--- src/rtl/tail_light_monitor.sv ---
// tail_light_monitor
//   Watches the 3-bit tail-light pattern and tracks whether it follows the
//   S0->S1->S2->S3->S0 sequence (001, 011, 111, 000). After LOCK_LEN
//   consecutive correct transitions the monitor locks. While locked it counts
//   completed S3->S0 wraps. It also counts every loss of lock, whether caused
//   by an out-of-sequence code or by an illegal code.
//
// Ports
//   clk          rising-edge clock
//   reset        synchronous, active-high reset
//   light[2:0]   tail-light pattern
//   light_valid  light is sampled only when high
//   state_code   decoded state of the last legal sample (0..3)
//   locked       monitor is synchronized to the sequence
//   seq_err      one-cycle pulse: a legal code broke the sequence while locked
//   illegal      one-cycle pulse: the sampled code is not a legal pattern
//   cycle_count  S3->S0 wraps taken while already locked (saturating)
//   err_count    lock losses (saturating)
module tail_light_monitor #(
  parameter int LOCK_LEN = 2,
  parameter int CNT_W    = 8
) (
  input  logic             clk,
  input  logic             reset,
  input  logic [2:0]       light,
  input  logic             light_valid,
  output logic [1:0]       state_code,
  output logic             locked,
  output logic             seq_err,
  output logic             illegal,
  output logic [CNT_W-1:0] cycle_count,
  output logic [CNT_W-1:0] err_count
);

  typedef enum logic {UNLOCKED = 1'b0, LOCKED = 1'b1} fsm_e;

  fsm_e             fsm_q, fsm_d;
  logic [1:0]       state_code_q, state_code_d;
  logic [1:0]       prev_code_q, prev_code_d;
  logic             prev_ok_q, prev_ok_d;
  logic [2:0]       match_cnt_q, match_cnt_d;
  logic             seq_err_q, seq_err_d;
  logic             illegal_q, illegal_d;
  logic [CNT_W-1:0] cycle_count_q, cycle_count_d;
  logic [CNT_W-1:0] err_count_q, err_count_d;

  logic       legal;
  logic [1:0] code;
  logic       is_succ;
  logic [2:0] match_inc;
  logic       err_inc;

  // Pattern decode
  always_comb begin
    legal = 1'b1;
    code  = 2'd0;
    case (light)
      3'b001:  code = 2'd0;
      3'b011:  code = 2'd1;
      3'b111:  code = 2'd2;
      3'b000:  code = 2'd3;
      default: legal = 1'b0;
    endcase
  end

  // A successor comparison is meaningful only when the previous sample was legal
  assign is_succ   = prev_ok_q && (code == prev_code_q + 2'd1);
  assign match_inc = match_cnt_q + 3'd1;

  always_comb begin
    fsm_d         = fsm_q;
    state_code_d  = state_code_q;
    prev_code_d   = prev_code_q;
    prev_ok_d     = prev_ok_q;
    match_cnt_d   = match_cnt_q;
    seq_err_d     = 1'b0;
    illegal_d     = 1'b0;
    cycle_count_d = cycle_count_q;
    err_inc       = 1'b0;

    if (light_valid) begin
      if (!legal) begin
        illegal_d   = 1'b1;
        prev_ok_d   = 1'b0;
        match_cnt_d = 3'd0;
        if (fsm_q == LOCKED) begin
          fsm_d   = UNLOCKED;
          err_inc = 1'b1;
        end
      end else begin
        state_code_d = code;
        prev_code_d  = code;
        prev_ok_d    = 1'b1;
        case (fsm_q)
          UNLOCKED: begin
            if (is_succ) begin
              if (match_inc == 3'(LOCK_LEN)) begin
                fsm_d       = LOCKED;
                match_cnt_d = 3'd0;
              end else begin
                match_cnt_d = match_inc;
              end
            end else begin
              match_cnt_d = 3'd0;
            end
          end
          LOCKED: begin
            if (is_succ) begin
              // Wraps count only while already locked, never on the locking edge
              if (prev_code_q == 2'd3 && cycle_count_q != {CNT_W{1'b1}})
                cycle_count_d = cycle_count_q + CNT_W'(1);
            end else begin
              seq_err_d   = 1'b1;
              fsm_d       = UNLOCKED;
              match_cnt_d = 3'd0;
              err_inc     = 1'b1;
            end
          end
          default: fsm_d = UNLOCKED;
        endcase
      end
    end

    err_count_d = err_count_q;
    if (err_inc && err_count_q != {CNT_W{1'b1}})
      err_count_d = err_count_q + CNT_W'(1);
  end

  always_ff @(posedge clk) begin
    if (reset) begin
      fsm_q         <= UNLOCKED;
      state_code_q  <= 2'd0;
      prev_code_q   <= 2'd0;
      prev_ok_q     <= 1'b0;
      match_cnt_q   <= 3'd0;
      seq_err_q     <= 1'b0;
      illegal_q     <= 1'b0;
      cycle_count_q <= '0;
      err_count_q   <= '0;
    end else begin
      fsm_q         <= fsm_d;
      state_code_q  <= state_code_d;
      prev_code_q   <= prev_code_d;
      prev_ok_q     <= prev_ok_d;
      match_cnt_q   <= match_cnt_d;
      seq_err_q     <= seq_err_d;
      illegal_q     <= illegal_d;
      cycle_count_q <= cycle_count_d;
      err_count_q   <= err_count_d;
    end
  end

  assign state_code  = state_code_q;
  assign locked      = (fsm_q == LOCKED);
  assign seq_err     = seq_err_q;
  assign illegal     = illegal_q;
  assign cycle_count = cycle_count_q;
  assign err_count   = err_count_q;

endmodule

--- config.mk ---
export PLATFORM = ihp-sg13g2
export DESIGN_NAME = tail_light_monitor
export DESIGN_NICKNAME = d
export VERILOG_FILES = /design/src/rtl/tail_light_monitor.sv
export SDC_FILE = /design/constraint.sdc
export NUM_CORES = 1
export LEC_CHECK = 0
export BUFFER_PORTS_ARGS = -buffer_cell sg13g2_buf_4
export CORE_MARGIN = 20
export CORE_UTILIZATION = 60
export DETAILED_ROUTE_END_ITERATION = 10
export HOLD_SLACK_MARGIN = 0.05
export PLACE_DENSITY = 0.93
export SYNTH_ARGS = -nofsm -noshare
export SYNTH_HDL_FRONTEND = slang
export SYNTH_SLANG_ARGS = --single-unit
--- constraint.sdc ---
create_clock -name clk -period 2.2 [get_ports clk]
set_input_delay 0.22 -clock clk [delete_from_list [all_inputs] [get_ports clk]]
set_output_delay 0.22 -clock clk [all_outputs]
set_load 0.01 [all_outputs]
--- ihp-sg13g2_excerpts/config.mk ---
# From ihp-sg13g2/config.mk (excerpt)
# A value set with ?= is a default, which the design's own settings replace.
export DONT_USE_CELLS += \
sg13g2_lgcp_1 \
sg13g2_sighold \
sg13g2_slgcp_1 \
sg13g2_dfrbp_2
export IO_PLACER_V ?= Metal2
export IO_PLACER_H ?= Metal3
export CORE_MARGIN ?= 17.5
export PLACE_DENSITY ?= 0.65
export MIN_ROUTING_LAYER    ?= Metal2
export MAX_ROUTING_LAYER    ?= Metal5
--- ihp-sg13g2_excerpts/tech.lef ---
# From ihp-sg13g2/lef/sg13g2_tech.lef (excerpt)
LAYER Metal1
  TYPE ROUTING ;
  DIRECTION HORIZONTAL ;
  PITCH 0.42 ;
  WIDTH 0.16 ;
END Metal1
LAYER Metal2
  TYPE ROUTING ;
  DIRECTION VERTICAL ;
  PITCH 0.48 ;
  WIDTH 0.20 ;
END Metal2
LAYER Metal3
  TYPE ROUTING ;
  DIRECTION HORIZONTAL ;
  PITCH 0.42 ;
  WIDTH 0.20 ;
END Metal3
LAYER Metal4
  TYPE ROUTING ;
  DIRECTION VERTICAL ;
  PITCH 0.48 ;
  WIDTH 0.20 ;
END Metal4
LAYER Metal5
  TYPE ROUTING ;
  DIRECTION HORIZONTAL ;
  PITCH 0.42 ;
  WIDTH 0.20 ;
END Metal5
# From ihp-sg13g2/lef/sg13g2_stdcell.lef (excerpt)
SITE CoreSite
  CLASS CORE ;
  SIZE 0.48 BY 3.78 ;
END CoreSite
--- ihp-sg13g2_excerpts/setRC.tcl ---
# From ihp-sg13g2/setRC.tcl (excerpt)
# kohm/um and pF/um, for estimates until the routed wires are extracted.
set_layer_rc -layer Metal2 -resistance 2.53519E-03 -capacitance 1.69121E-04
set_layer_rc -layer Metal3 -resistance 1.54329E-03 -capacitance 1.82832E-04
set_layer_rc -layer Metal4 -resistance 6.31424E-04 -capacitance 1.66454E-04
set_layer_rc -layer Metal5 -resistance 6.84051E-04 -capacitance 8.57431E-05
set_wire_rc -signal -resistance 2.07259E-03 -capacitance 1.73072E-04
set_wire_rc -clock -resistance 2.48603E-03 -capacitance 1.44812E-04
--- ihp-sg13g2_excerpts/cells.lib ---
/* An excerpt, not the whole library; the values are those that the flow read. Cells: for some kinds
   of gate, the type with the most total area after synthesis of run 1. It also covers part of the
   worst setup path after synthesis of run 1. Delay tables are given for some arcs of that path.
   Where several tables fit an arc's edges, the slowest sets its delay; tables that set no delay on
   this path are left out. Other cells, attributes and tables are omitted. */
/* ihp-sg13g2/lib/sg13g2_stdcell_typ_1p20V_25C.lib */
library (sg13g2_stdcell_typ_1p20V_25C) {
  delay_model : table_lookup;
  capacitive_load_unit (1,pf);
  leakage_power_unit : "1pW";
  time_unit : "1ns";
  voltage_unit : "1V";
  nom_temperature : 25;
  nom_voltage : 1.2;
  operating_conditions (sg13g2_stdcell_typ_1p20V_25C) {
    process : 1;
    temperature : 25;
    voltage : 1.2;
  }
  lu_table_template (TIMING_DELAY_7x7ds1) {
    variable_1 : input_net_transition;
    variable_2 : total_output_net_capacitance;
  }
  cell (sg13g2_a21oi_1) {
    area : 9.072;
    cell_leakage_power : 114.477;
    pin (Y) {
      direction : "output";
      function : "!((A1*A2)+B1)";
    }
    pin (A1) {
      direction : "input";
      capacitance : 0.00301392;
    }
    pin (A2) {
      direction : "input";
      capacitance : 0.00304949;
    }
    pin (B1) {
      direction : "input";
      capacitance : 0.00287829;
    }
  }
  cell (sg13g2_a221oi_1) {
    area : 14.5152;
    pin (Y) {
      direction : "output";
      function : "!((A1*A2)+(B1*B2)+C1)";
      timing () {
        related_pin : "A1";
        timing_sense : negative_unate;
        timing_type : combinational;
        when : "(A2 * B1 * !B2 * !C1)";
        cell_rise (TIMING_DELAY_7x7ds1) {
          index_1 ("0.0186, 0.0966, 0.174, 0.3294, 0.6408, 1.263, 2.5074");
          index_2 ("0.001, 0.0234, 0.039, 0.0648, 0.108, 0.18, 0.3");
          values ( \
            "0.10679, 0.30735, 0.444921, 0.671691, 1.05128, 1.68375, 2.7378", \
            "0.135137, 0.3378, 0.475713, 0.703604, 1.08316, 1.71695, 2.77014", \
            "0.154811, 0.360753, 0.498959, 0.72667, 1.1073, 1.73988, 2.79421", \
            "0.183059, 0.401952, 0.541986, 0.770378, 1.15091, 1.784, 2.83895", \
            "0.219355, 0.471195, 0.61993, 0.854234, 1.2376, 1.87153, 2.92674", \
            "0.256057, 0.574737, 0.74316, 0.998888, 1.39894, 2.04265, 3.09675", \
            "0.29415, 0.717137, 0.92849, 1.22462, 1.67253, 2.3567, 3.43885" \
          );
        }
      }
    }
    pin (A1) {
      direction : "input";
      capacitance : 0.00296655;
    }
    pin (A2) {
      direction : "input";
      capacitance : 0.00300247;
    }
    pin (B1) {
      direction : "input";
      capacitance : 0.00292453;
    }
    pin (B2) {
      direction : "input";
      capacitance : 0.00302059;
    }
    pin (C1) {
      direction : "input";
      capacitance : 0.0028559;
    }
  }
  cell (sg13g2_buf_8) {
    area : 23.5872;
    pin (X) {
      direction : "output";
      function : "A";
      timing () {
        related_pin : "A";
        timing_sense : positive_unate;
        timing_type : combinational;
        cell_rise (TIMING_DELAY_7x7ds1) {
          index_1 ("0.0186, 0.0966, 0.174, 0.3294, 0.6408, 1.263, 2.5074");
          index_2 ("0.001, 0.1872, 0.312, 0.5184, 0.864, 1.44, 2.4");
          values ( \
            "0.0558704, 0.128711, 0.172578, 0.244419, 0.365035, 0.565099, 0.898737", \
            "0.0936785, 0.167695, 0.211413, 0.283443, 0.403843, 0.604508, 0.938082", \
            "0.118276, 0.194256, 0.23788, 0.309986, 0.430223, 0.630608, 0.964049", \
            "0.153844, 0.234287, 0.277558, 0.348997, 0.468887, 0.668695, 1.00243", \
            "0.202884, 0.292883, 0.335451, 0.406911, 0.526009, 0.725633, 1.05896", \
            "0.269509, 0.377137, 0.419155, 0.489546, 0.608051, 0.806617, 1.13888", \
            "0.359444, 0.487487, 0.536873, 0.606497, 0.725066, 0.923544, 1.25452" \
          );
        }
      }
    }
    pin (A) {
      direction : "input";
      capacitance : 0.00856578;
    }
  }
  cell (sg13g2_dfrbpq_1) {
    area : 48.9888;
    cell_leakage_power : 510.516;
    pin (Q) {
      direction : "output";
      function : "IQ";
    }
    pin (CLK) {
      direction : "input";
      capacitance : 0.00276968;
    }
    pin (D) {
      direction : "input";
      capacitance : 0.00141962;
    }
    pin (RESET_B) {
      direction : "input";
      capacitance : 0.00508666;
    }
    ff (IQ,IQN) {
      clear : "RESET_B'";
      clocked_on : "CLK";
      next_state : "D";
    }
  }
  cell (sg13g2_o21ai_1) {
    area : 9.072;
    cell_leakage_power : 126.64;
    pin (Y) {
      direction : "output";
      function : "!((A1+A2)*B1)";
      timing () {
        related_pin : "A2";
        timing_sense : negative_unate;
        timing_type : combinational;
        cell_fall (TIMING_DELAY_7x7ds1) {
          index_1 ("0.0186, 0.0966, 0.174, 0.3294, 0.6408, 1.263, 2.5074");
          index_2 ("0.001, 0.0234, 0.039, 0.0648, 0.108, 0.18, 0.3");
          values ( \
            "0.0393224, 0.133673, 0.19786, 0.304057, 0.481726, 0.777599, 1.27088", \
            "0.0625656, 0.168741, 0.233757, 0.340186, 0.518086, 0.81456, 1.30742", \
            "0.0752713, 0.197652, 0.26575, 0.373535, 0.551716, 0.848064, 1.34173", \
            "0.0903018, 0.244209, 0.320506, 0.435625, 0.617644, 0.914489, 1.40805", \
            "0.105905, 0.314431, 0.408094, 0.540585, 0.739224, 1.04678, 1.54334", \
            "0.119384, 0.412472, 0.536391, 0.703169, 0.938571, 1.28172, 1.80436", \
            "0.127418, 0.532428, 0.707497, 0.935265, 1.23622, 1.65535, 2.25106" \
          );
        }
      }
    }
    pin (A1) {
      direction : "input";
      capacitance : 0.00337155;
    }
    pin (A2) {
      direction : "input";
      capacitance : 0.0033406;
    }
    pin (B1) {
      direction : "input";
      capacitance : 0.00320963;
    }
  }
}
Yosys cells after proc, flatten, opt, wreduce, memory -nomap -nowiden
Index checks and enable logic that the tools add are counted.
{"block": "classes", "add_sub_neg": 4, "eq_ne": 9, "mux": 19, "bitwise_logic": 3, "reduce_logical": 10}
{"operator": "$add 8x1->8 const B", "count": 2}
{"operator": "$ne 8x8->1 const B", "count": 2}
{"operator": "$mux 1", "count": 12}
{"operator": "$mux 3", "count": 4}
{"operator": "$eq 3x2->1 const B", "count": 2}
{"operator": "$pmux 2 s3", "count": 1}
{"operator": "$pmux 3 s2", "count": 1}
{"operator": "$reduce_and 5->1", "count": 1}
{"operator": "$reduce_and 2->1", "count": 2}
{"operator": "$reduce_or 4->1", "count": 1}
{"operator": "$add 3x1->3 const B", "count": 1}
{"operator": "$eq 3x1->1 const B", "count": 1}
{"operator": "$eq 3x3->1 const B", "count": 1}
{"operator": "$logic_and 1x1->1", "count": 3}
{"operator": "$logic_not 3->1", "count": 1}
{"operator": "$ne 3x3->1 const B", "count": 1}
{"operator": "$not 1->1", "count": 3}
{"operator": "$reduce_or 3->1", "count": 1}
{"operator": "$add 2x1->2 const B", "count": 1}
{"operator": "$eq 2x2->1", "count": 1}
{"operator": "$eq 2x2->1 const B", "count": 1}
{"operator": "$pmux 1 s2", "count": 1}
{"operator": "$reduce_or 2->1", "count": 1}
{"block": "word_totals", "regBits": 25, "in_bits": 6, "output_inout_bits": 21}

Longest topological paths before layout
Gate-level depths: netlist of run 1.
{"block": "depth", "word_depth": 9, "ltp_mapped": 8}

Least setup slack after synthesis of run 1
No wires, ideal clock.
{"block": "synth_timing", "path_kind": "in2reg", "start": "input port light[1]", "end": "register err_count_q[6] (netlist: err_count[6])", "setup_ps": 126, "arrival_time_ps": 1098, "setup_slack_ps": 976, "cell_stages": 8, "n_path_buf": 2, "path_cell_list": "buf_8 nand3b_1 o21ai_1 a221oi_1 o21ai_1 buf_4 or3_1 a21oi_1"}
{"block": "synth_via", "elab_chain_len": 9, "elab_cells_between_ends": 14, "cone_classes": "4 x eq/ne; 6 x mux; 4 x reduce/logical"}
{"item": "from (decl)", "line_no": "25", "text": "input logic [2:0] light,"}
{"item": "$eq 3x3->1 (tied with other cells)", "line_no": "57", "text": "case (light)"}
{"item": "$pmux 2 s3", "line_no": "57"}
{"item": "$eq 2x2->1", "line_no": "67", "text": "assign is_succ = prev_ok_q && (code == prev_code_q + 2'd1);"}
{"item": "$logic_and 1x1->1", "line_no": "67"}
{"item": "$mux 1", "line_no": "108", "text": "if (is_succ) begin"}
{"item": "$mux 1"}
{"item": "$mux 1 (*)", "line_no": "82", "text": "if (!legal) begin"}
{"item": "$mux 1 (*)", "line_no": "81", "text": "if (light_valid) begin"}
{"item": "$logic_and 1x1->1 (*)", "line_no": "125", "text": "if (err_inc && err_count_q != {CNT_W{1'b1}})"}
{"item": "to (signal assigned)", "line_no": "149", "text": "err_count_q <= err_count_d;"}
{"item": "to (decl)", "line_no": "45", "text": "logic [CNT_W-1:0] err_count_q, err_count_d;"}
Every way passes the cells marked *; elsewhere a longest branch is shown, timed or not.
A chain may end at the register's enable or synchronous reset.

Final worst setup path of run 1
{"block": "layout_timing", "start": "register prev_code_q[0]", "end": "register err_count_q[3] (netlist: err_count[3])"}
{"block": "layout_via", "elab_chain_len": 8}
{"item": "from (decl)", "line_no": "39", "text": "logic [1:0] prev_code_q, prev_code_d;"}
{"item": "from (signal assigned)", "line_no": "143", "text": "prev_code_q <= prev_code_d;"}
{"item": "$add 2x1->2", "line_no": "67"}
{"item": "$eq 2x2->1", "line_no": "67"}
{"item": "$logic_and 1x1->1", "line_no": "67"}
{"item": "$mux 1", "line_no": "108"}
{"item": "$mux 1"}
{"item": "$mux 1", "line_no": "82"}
{"item": "$mux 1", "line_no": "81"}
{"item": "$logic_and 1x1->1", "line_no": "125"}
No other way between the ends.

Use of the excerpt's cells after synthesis of run 1
{"lib_cell": "dfrbpq_1", "count": 25, "area_um2": 1224.7}
{"lib_cell": "o21ai_1", "count": 19, "area_um2": 172.4}
{"lib_cell": "a21oi_1", "count": 18, "area_um2": 163.3}
{"lib_cell": "buf_8", "count": 2, "area_um2": 47.2}
{"lib_cell": "a221oi_1", "count": 2, "area_um2": 29.0}
{"lib_cell": "other types (24)", "count": 104, "area_um2": 959.8}
{"lib_cell": "all cells", "count": 170, "area_um2": 2596.4}

Cell delays on the worst setup path before layout of run 1
No wires, ideal clock.
{"block": "synth_launch", "path_kind": "in2reg", "port_arrival_ns": 0.2200}
{"lib_cell": "buf_8", "arc": "A -> X", "edge_in_out": "rise -> rise", "input_transition_ns": 0.0000, "fanout": 9, "load_cap_pF": 0.0286, "cell_delay_ns": 0.0576, "t_out_ns": 0.2776}
{"lib_cell": "nand3b_1", "arc": "A_N -> Y", "edge_in_out": "rise -> rise", "input_transition_ns": 0.0268, "fanout": 2, "load_cap_pF": 0.0066, "cell_delay_ns": 0.0746, "t_out_ns": 0.3522}
{"lib_cell": "o21ai_1", "arc": "B1 -> Y", "edge_in_out": "rise -> fall", "input_transition_ns": 0.0585, "fanout": 1, "load_cap_pF": 0.0030, "cell_delay_ns": 0.0505, "t_out_ns": 0.4027}
{"lib_cell": "a221oi_1", "arc": "A1 -> Y", "edge_in_out": "fall -> rise", "input_transition_ns": 0.0393, "fanout": 5, "load_cap_pF": 0.0168, "cell_delay_ns": 0.2561, "t_out_ns": 0.6588}
{"lib_cell": "o21ai_1", "arc": "A2 -> Y", "edge_in_out": "rise -> fall", "input_transition_ns": 0.2755, "fanout": 3, "load_cap_pF": 0.0081, "cell_delay_ns": 0.1307, "t_out_ns": 0.7895}
{"lib_cell": "buf_4", "arc": "A -> X", "edge_in_out": "fall -> fall", "input_transition_ns": 0.0884, "fanout": 10, "load_cap_pF": 0.0319, "cell_delay_ns": 0.1176, "t_out_ns": 0.9071}
{"lib_cell": "or3_1", "arc": "C -> X", "edge_in_out": "fall -> fall", "input_transition_ns": 0.0408, "fanout": 1, "load_cap_pF": 0.0030, "cell_delay_ns": 0.1275, "t_out_ns": 1.0346}
{"lib_cell": "a21oi_1", "arc": "A2 -> Y", "edge_in_out": "fall -> rise", "input_transition_ns": 0.0347, "fanout": 1, "load_cap_pF": 0.0014, "cell_delay_ns": 0.0632, "t_out_ns": 1.0978}
{"block": "synth_capture", "arrival_time_ns": 1.0978, "required_time_ns": 2.0737, "setup_slack_ns": 0.9759}

==> flow_summary.ini, run 1 <==
[detailed_routing]
drc_errors = 0
dr_wl_metal4_um = 282
number_of_nets_still_failing_antenna_checks_after_routing = 0
detail_route.vias_per_cell = 5.92
dr_total_vias = 1343
final_wirelength_mm = 4.83
detail_route.wirelength.metal2_mm = 2.68
metal3_length_mm = 1.87
dr.pass1.iters = 4
detail_route.wl_per_cell_um = 21.3
dr_iter_0_viols = 101

[pwr]
p_clk_share_pct = 18.3
power.static_leakage_nw = 68.0
total_power_divided_by_cell_area_nw_per_um2 = 257
pwr-share-comb_pct = 5.8
intPower_w = 0.000680
power.total_w = 0.000809
max-vdd-ir-drop_v = 0.00226
sequential_power_share_pct = 76.0
switching_power_w = 0.000129
swShare_pct = 15.9

[sta]
setup_viol_count_final = 0
final.period_utilization_pct = 74.4
final_setup_skew_ns = 0.00401
finalHoldViolCount = 0
timing.max_slew.rel_slack_pct = 85.9
drv_slew = 0
postLayoutSetupSlackWorst_ns = 0.563
minimum_period_implied_by_the_final_worst_setup_slack_ns = 1.64
setup_tns_ns = 0
rsz_0062_raised_after_global_routing = false
fanout_violations = 0
timing_worst_slew_pin_value_ns = 0.354
max_clock_freq_mhz = 611

[clock_tree]
tritoncts_clock_tree = done
post_cts.resized_instances = 0
cts_inserted_buffers = 5
cts_post_setup_buffers_inserted = 0
cts_hold_buf = 0
cts.htree.levels = 2
clk-insertion-delay-late_ns = 0.20
cts.sinks = 25
ctsRootBufferMaster = sg13g2_buf_2
ctsLongestPathBuffers = 2
clkTransAtPathRegs_ns = 0.07

[placement]
hpwl_after_detailed_placement_mm = 3.89
place.gp.congestion = 0.503
io_buffer_count = 26
detailedPlace.worstSlack_ns = 0.444

[grt]
antenna_found_initial = 0
grt_first_pass_wirelength_mm = 8.07
grt_max_degree = 9
grt.overflow.total = 0
gr-usage-all-layers_pct = 6.58
via_count_of_the_first_global_routing_pass = 1286

[outcome]
run_status = finished, final reports clean

[cells_and_area]
final_nets = 232
insertedDiodeCount = 0
mostFrequentLayoutCell = sg13g2_buf_4
syn2layout_area_growth_pct = 21.2
final_core_util_pct = 79.7
drive_gt1_share_pct = 15.0
final_cell_mix = 26 x sg13g2_buf_4, 25 x sg13g2_dfrbpq_1, 25 x sg13g2_tiehi

[critical_path]
critical_path_class = flip-flop to flip-flop
worstPathCellList = buf_1, nand3b_1, o21ai_1, a221oi_1, o21ai_1, buf_1, or3_2, a21oi_1
worst_ep_arrival_time_ns = 1.72
crit_family = compound AO/OA/AOI/OAI gates
crit_buf_inv = 2
critical_path.slowest_cell = sg13g2_a221oi_1
slowest_delay_ns = 0.33
path_max_fanout = 8
worstSetupEndpointType = flip-flop
setup.worst_path.start_class = flip-flop
critical_path_required_ns = 2.28

[floorplan]
tapcell.inserted = 0
pin_count = 27
dieWidth_um = 106
number_of_placement_rows = 16
die-height_um = 106
floorplan.initialDensity_pct = 65.8
design.core.area_sq_um = 3950
fp.dieArea_sq_um = 11200

[synthesis]
synth.yosys.seq_area_share_pct = 47.2
synth_cell_types = 29
synth.yosys.warnings = 1
synthCells = 170
syn-cell-area_sq_um = 2600
synth_area_per_cell_sq_um = 15.3
synth.ff_latch_count = 25

[worst_hold_path]
hold_path_class = input port to flip-flop

[flow_run]
drv.max_cap_violation_count = 0
==> cell families (layout without fill, tap and decap cells) <==
family	count (synthesis)	after routing	share of synthesized area (%)
compound gates	40	40	14.5
xor+xnor	5	5	2.80
buf+inv	23	56	7.55
flops	25	25	47.2
mux	1	1	0.699
other cells	1	25	0.280
simple gates	75	75	27.0
==> Yosys cell counts <==
cell type         n  area, sq um
sg13g2_a21oi_1   18          163
sg13g2_a221oi_1   2         29.0
sg13g2_a22oi_1    1         10.8
sg13g2_and2_1     4         36.3
sg13g2_and3_1     2         25.4
sg13g2_and4_1     2         29.0
sg13g2_buf_1      4         29.0
sg13g2_buf_4      3         43.5
sg13g2_buf_8      2         47.2
sg13g2_dfrbpq_1  25         1220
sg13g2_inv_1     14         76.2
sg13g2_mux2_1     1         18.1
sg13g2_nand2_1   13         94.3
sg13g2_nand2b_1   5         45.4
sg13g2_nand3_1    7         63.5
sg13g2_nand3b_1   2         25.4
sg13g2_nand4_1    3         32.7
sg13g2_nor2_1    15          109
sg13g2_nor2b_1    3         27.2
sg13g2_nor3_1     9         81.6
sg13g2_nor3_2     1         16.3
sg13g2_nor4_1     2         21.8
sg13g2_o21ai_1   19          172
sg13g2_or3_1      4         50.8
sg13g2_or3_2      2         29.0
sg13g2_or4_1      1         14.5
sg13g2_tiehi      1         7.26
sg13g2_xnor2_1    3         43.5
sg13g2_xor2_1     2         29.0
==> sequential cells by signal, indices dropped and copies added (netlist names) <==
| register | count |
|---|---|
| cycle_count | 8 |
| err_count | 8 |
| illegal | 1 |
| locked | 1 |
| match_cnt_q | 3 |
| prev_code_q | 2 |
| prev_ok_q | 1 |
| seq_err | 1 |
==> metal layers <==
layer	GRT usage [%]	share of wire, %
Metal3	8.63	39
Metal4	0.355	5.8
Metal2	18.8	56
Metal5	0	0
==> area by class of cell <==
class                      count  area, sq um
inverter                      14         76.2
sequential                    25         1220
tie                           25          181
multi-input combinational    121         1170
fill                         164          800
clock buffer                   5         45.4
timing repair buffer          34          435
clock inverter                 3         16.3
==> worst paths after layout <==
kind                   from             end  slack (ns)  depth (start not counted)
max          prev_code_q[0]    err_count[3]        0.56                          8
min                   reset  cycle_count[7]        0.17                          2
max reg2reg  prev_code_q[0]    err_count[3]        0.56                          8
min reg2reg    err_count[7]    err_count[7]        0.33                          2
==> power groups by stage <==
| stage | Combinational (W) | Sequential, W | Clock, W |
|---|---|---|---|
| final | 0.0000466 | 0.000615 | 0.000148 |
| after global placement | 0.0000433 | 0.000628 | 0 |
| after detailed placement | 0.0000454 | 0.000628 | 0 |
| after global routing | 0.0000521 | 0.000612 | 0.000169 |
| after floorplan | 0.0000336 | 0.000628 | 0 |
| after CTS | 0.0000456 | 0.000614 | 0.000150 |
==> stage by stage <==
step                hold WS (ns)  cell area (sq um)  cells
finish                     0.168               3150    227
CTS                        0.164               3150    227
global route               0.157               3150    227
floorplan                  0.300               2770    194
global placement           0.302               3090    219
detailed placement         0.309               3090    219
Power figures use the tool's default switching activity.
==> run 2: changes to the inputs <==
CORE_UTILIZATION = 50   (was 60)
PLACE_DENSITY = 0.83   (was 0.93)
clock period = 1.4 ns   (was 2.2 ns; I/O delays follow)
==> run 2 against run 1 <==
  * Sequential share of layout area is 1.2 points lower
  * Global-route usage is 0.95 points lower
  * Utilization down 13 points
==> flow_summary.ini, run 2 (synthesis gave the netlist of run 1 again) <==
[outcome]
run_status = finished, final reports clean

[critical_path]
critical_path_class = flip-flop to flip-flop
critical_path.slowest_cell = sg13g2_dfrbpq_2
path_max_fanout = 7
ff2ff_setup_slack_ns = 0.07
critical_path_required_ns = 1.48
worstPathCellList = nand3b_1, o21ai_1, a221oi_1, buf_1, nor3_2, and3_1, mux2_1
setup.worst_path.start_class = flip-flop
timing.rr.end = cycle_count[1]
worst_ep_arrival_time_ns = 1.40
critical_register_to_register_path_startpoint = prev_code_q[0]
worstSetupEndpointType = flip-flop
crit_buf_inv = 1
r2r.worst_path.cells = 7
crit_family = simple AND/OR/NAND/NOR gates
slowest_delay_ns = 0.24

[detailed_routing]
detail_route.vias_per_cell = 5.65
final_wirelength_mm = 4.90
dr_total_vias = 1321
top_metal_used = Metal4
dr_iter_0_viols = 133
dr.pass1.iters = 4
drc_errors = 0
detail_route.wirelength.metal2_mm = 3.01
detail_route.wl_per_cell_um = 20.9
metal3_length_mm = 1.77
number_of_nets_still_failing_antenna_checks_after_routing = 0
dr_wl_metal4_um = 120

[clock_tree]
cts.sinks = 25
cts_hold_buf = 0
cts_inserted_buffers = 5
cts.htree.levels = 2
ctsLongestPathBuffers = 2
ctsRootBufferMaster = sg13g2_buf_4
clk-insertion-delay-late_ns = 0.20
clkTransAtPathRegs_ns = 0.05
tritoncts_clock_tree = done

[worst_hold_path]
worst_hold_path.endpoint = err_count[4]
worst_hold_startpoint = reset
min_path_cells = 2
hold_path_class = input port to flip-flop

[placement]
hpwl_after_detailed_placement_mm = 3.84
io_buffer_count = 26
dpl-instance-area_sq_um = 3120
place.gp.congestion = 0.473
detailedPlace.worstSlack_ns = -0.0144

[cells_and_area]
final_cell_mix = 33 x sg13g2_buf_4, 25 x sg13g2_tiehi, 23 x sg13g2_dfrbpq_1
drive_gt1_share_pct = 17.1
insertedDiodeCount = 0
final_design_area_no_fill_sq_um = 3260
mostFrequentLayoutCell = sg13g2_buf_4
final_nets = 239
syn2layout_area_growth_pct = 25.4
nFillCells = 248

[sta]
finalHoldViolCount = 0
timing.max_slew.rel_slack_pct = 92.0
final.period_utilization_pct = 94.7
final_setup_skew_ns = 0.00555
worst_hold_slack_ns = 0.0859
postLayoutSetupSlackWorst_ns = 0.0745
setup_viol_count_final = 0
minimum_period_implied_by_the_final_worst_setup_slack_ns = 1.33
fanout_violations = 0
timing_worst_slew_pin_value_ns = 0.200
setup_tns_ns = 0
max_clock_freq_mhz = 754
drv_slew = 0

[floorplan]
die-height_um = 112
fp.dieArea_sq_um = 12600
design.core.area_sq_um = 4870
dieWidth_um = 112
pin_count = 27
number_of_placement_rows = 18
floorplan.initialDensity_pct = 53.4
tapcell.inserted = 0

[grt]
gr-usage-all-layers_pct = 5.63
grt_first_pass_wirelength_mm = 7.75
antenna_found_initial = 0
grt.overflow.total = 0
via_count_of_the_first_global_routing_pass = 1237
grt_max_degree = 9

[flow_run]
drv.max_cap_violation_count = 0

[pwr]
power.static_leakage_nw = 117
max-vdd-ir-drop_v = 0.00245
total_power_divided_by_cell_area_nw_per_um2 = 414
power.total_w = 0.00135
## run 2: worst max-delay path by stage
stage,start,end,slack [ns],cells past startpoint
after global routing,prev_code_q[1],err_count[2],-0.002,8
after CTS,prev_code_q[1],cycle_count[1],0.009,7
after detailed placement,prev_code_q[1],cycle_count[4],-0.01,7
final,prev_code_q[0],cycle_count[1],0.07,7
after global placement,prev_code_q[1],cycle_count[5],0.13,7
after floorplan,prev_code_q[0],cycle_count[1],0.19,7
## run 2: worst reg2reg max path, delay by kind of cell, from the launching register on
kind | cells | stage delay (ns)
AND/OR/NAND/NOR | 3 | 0.48
flip-flops | 1 | 0.24
multiplexers | 1 | 0.16
AO/OA/AOI/OAI | 2 | 0.20
buffers and inverters | 1 | 0.13
## run 2: layout make-up
type	instances	area, sq um	share of cell area (%)
clock inverter	3	16.3	0.501
clock buffer	5	72.6	2.23
sequential	25	1230	37.7
inverter	14	76.2	2.34
multi-input combinational	121	1180	36.2
tie	25	181	5.57
timing repair buffer	41	503	15.4
## run 2: where the power goes
group,total (W),switching [W],internal [W]
Combinational,0.0000755,0.0000463,0.0000292
Clock,0.000295,0.000157,0.000138
Sequential,0.000976,0.00000511,0.000971
## run 2: metrics by stage
step | util, % | instances
6_report | 66.9 | 234
5_1_grt | 66.9 | 234
4_1_cts | 66.4 | 233
3_5_place_dp | 64.2 | 223
3_3_place_gp | 64.2 | 223
2_1_floorplan | - | 194
## run 2: per-layer routing
metal / GRT usage, % / up-vias
Metal2: 16.9 / 581
Metal3: 6.98 / 34
Metal4: 0 / 0
Metal5: 0 / -
Metal1: - / 706
## run 2: timing repair
action | CTS | global route
setup buffers | 2 | 1
endpoints found under the setup margin | 3 | 12
pin swaps | 1 | 2
gates resized for setup | 0 | 4
==> run 3: changes to the inputs <==
GPL_ROUTABILITY_DRIVEN = 1   (was default)
GPL_TIMING_DRIVEN = 0   (was default)
==> run 3 against run 2 <==
  * Non-clock buffer count up 6
  * Die area unchanged
  * Critical path depth unchanged
  * Design area up 1.7%
==> flow_summary.ini, run 3 (synthesis gave the netlist of run 1 again) <==
[detailed_routing]
dr.pass1.iters = 4
number_of_nets_still_failing_antenna_checks_after_routing = 0
detail_route.wirelength.metal2_mm = 2.93
drc_errors = 0
dr_total_vias = 1360
detail_route.vias_per_cell = 5.67
detail_route.wl_per_cell_um = 20.7
dr_wl_metal4_um = 190
metal3_length_mm = 1.86
final_wirelength_mm = 4.97
dr_iter_0_viols = 85

[clock_tree]
cts.htree.levels = 2
clkTransAtPathRegs_ns = 0.05
clk-insertion-delay-late_ns = 0.19
cts_hold_buf = 0
cts.sinks = 25
ctsRootBufferMaster = sg13g2_buf_4
ctsLongestPathBuffers = 2
tritoncts_clock_tree = done
cts_inserted_buffers = 5

[floorplan]
design.core.area_sq_um = 4870
fp.dieArea_sq_um = 12600
floorplan.initialDensity_pct = 53.4
number_of_placement_rows = 18
die-height_um = 112
dieWidth_um = 112
pin_count = 27
tapcell.inserted = 0

[cells_and_area]
final_core_util_pct = 68.1
final_cell_mix = 31 x sg13g2_buf_4, 25 x sg13g2_tiehi, 24 x sg13g2_dfrbpq_1
insertedDiodeCount = 0
final_cells = 240
mostFrequentLayoutCell = sg13g2_buf_4
syn2layout_area_growth_pct = 27.6
drive_gt1_share_pct = 17.1
final_nets = 245
nFillCells = 246

[critical_path]
worst_ep_arrival_time_ns = 1.45
path_max_fanout = 8
critical_path_required_ns = 1.48
critical_path_class = flip-flop to flip-flop
setup.worst_path.start_class = flip-flop
worstSetupEndpointType = flip-flop
r2r.worst_path.cells = 7

[grt]
grt_max_degree = 9
grt.overflow.total = 0
antenna_found_initial = 0
grt_first_pass_wirelength_mm = 8.05
gr-usage-all-layers_pct = 5.79
via_count_of_the_first_global_routing_pass = 1293

[placement]
post-place-cells = 223
hpwl_after_detailed_placement_mm = 3.87
place.gp.congestion = 0.473
io_buffer_count = 22

[sta]
max_clock_freq_mhz = 729
finalHoldViolCount = 0
final_setup_skew_ns = 0.00538
timing_worst_slew_pin_value_ns = 0.255
final.period_utilization_pct = 98.0
timing.max_slew.rel_slack_pct = 89.8
setup_tns_ns = 0
setup_viol_count_final = 0
minimum_period_implied_by_the_final_worst_setup_slack_ns = 1.37
fanout_violations = 0
drv_slew = 0

[pwr]
total_power_divided_by_cell_area_nw_per_um2 = 408
power.static_leakage_nw = 115
power.total_w = 0.00135
max-vdd-ir-drop_v = 0.00200

[worst_hold_path]
min_path_cells = 3
hold_path_class = input port to flip-flop

[outcome]
run_status = finished, final reports clean

[flow_run]
drv.max_cap_violation_count = 0
[run 3: changes by cell type in the layout (fill, tap and decap cells not counted), moves of 2 or more]
| cell | delta |
|---|---|
| sg13g2_buf_4 | -2 |
| sg13g2_buf_8 | +2 |
| sg13g2_buf_1 | +4 |
| sg13g2_buf_2 | +2 |
[run 3: worst paths after layout]
kind / start / to / slack (ns)
worst max-delay path: prev_code_q[0] / cycle_count[1] / 0.03
worst min-delay path: reset / err_count[7] / 0.16
worst max register to register: prev_code_q[0] / cycle_count[1] / 0.03
worst min register to register: err_count[7] / err_count[7] / 0.32
[run 3: routing by layer]
metal	vias to the layer above	share of wire, %	track usage, %
Metal4	0	3.8	0
Metal2	598	59	17.1
Metal3	45	37	7.39
Metal5	-	0	0
Metal1	717	-	-
[run 3: what timing repair did]
item,in CTS,in global routing
setup buffers,1,8
pin swaps,2,4
endpoints found under the setup margin,7,12
gates resized for setup,3,4
[run 3: final cells by class]
class | count | area [sq um] | area share, %
Clock inverter | 3 | 16.3 | 0.493
Sequential cell | 25 | 1230 | 37.0
Clock buffer | 5 | 72.6 | 2.19
Multi-Input combinational cell | 121 | 1170 | 35.4
Inverter | 14 | 76.2 | 2.30
Timing Repair Buffer | 38 | 446 | 13.5
Buffer | 9 | 122 | 3.67
Tie cell | 25 | 181 | 5.48
[run 3: metrics by stage]
stage | instance area [sq um] | hold slack, ns | worst slack (ns)
after CTS | 3240 | 0.150 | 0.0252
after floorplan | 2770 | 0.299 | 0.185
after global placement | 3090 | 0.293 | 0.0364
after detailed placement | 3140 | 0.313 | -0.254
final | 3310 | 0.156 | 0.0277
after global routing | 3310 | 0.159 | -0.0253
[run 3: report_power, final]
| part | total (W) | internal [W] | switching [W] |
|---|---|---|---|
| Clock | 0.000296 | 0.000139 | 0.000157 |
| Combinational | 0.0000818 | 0.0000332 | 0.0000485 |
| Sequential | 0.000975 | 0.000971 | 0.00000402 |
| Total | 0.00135 | 0.00114 | 0.000210 |
[run 3: worst max-delay path, stage by stage, from the launching register on]
cell	delay (ns)
sg13g2_dfrbpq_1	0.20
sg13g2_buf_8	0.09
sg13g2_nor4_1	0.17
sg13g2_a221oi_1	0.17
sg13g2_buf_2	0.14
sg13g2_nor3_2	0.14
sg13g2_and3_1	0.18
sg13g2_mux2_1	0.17
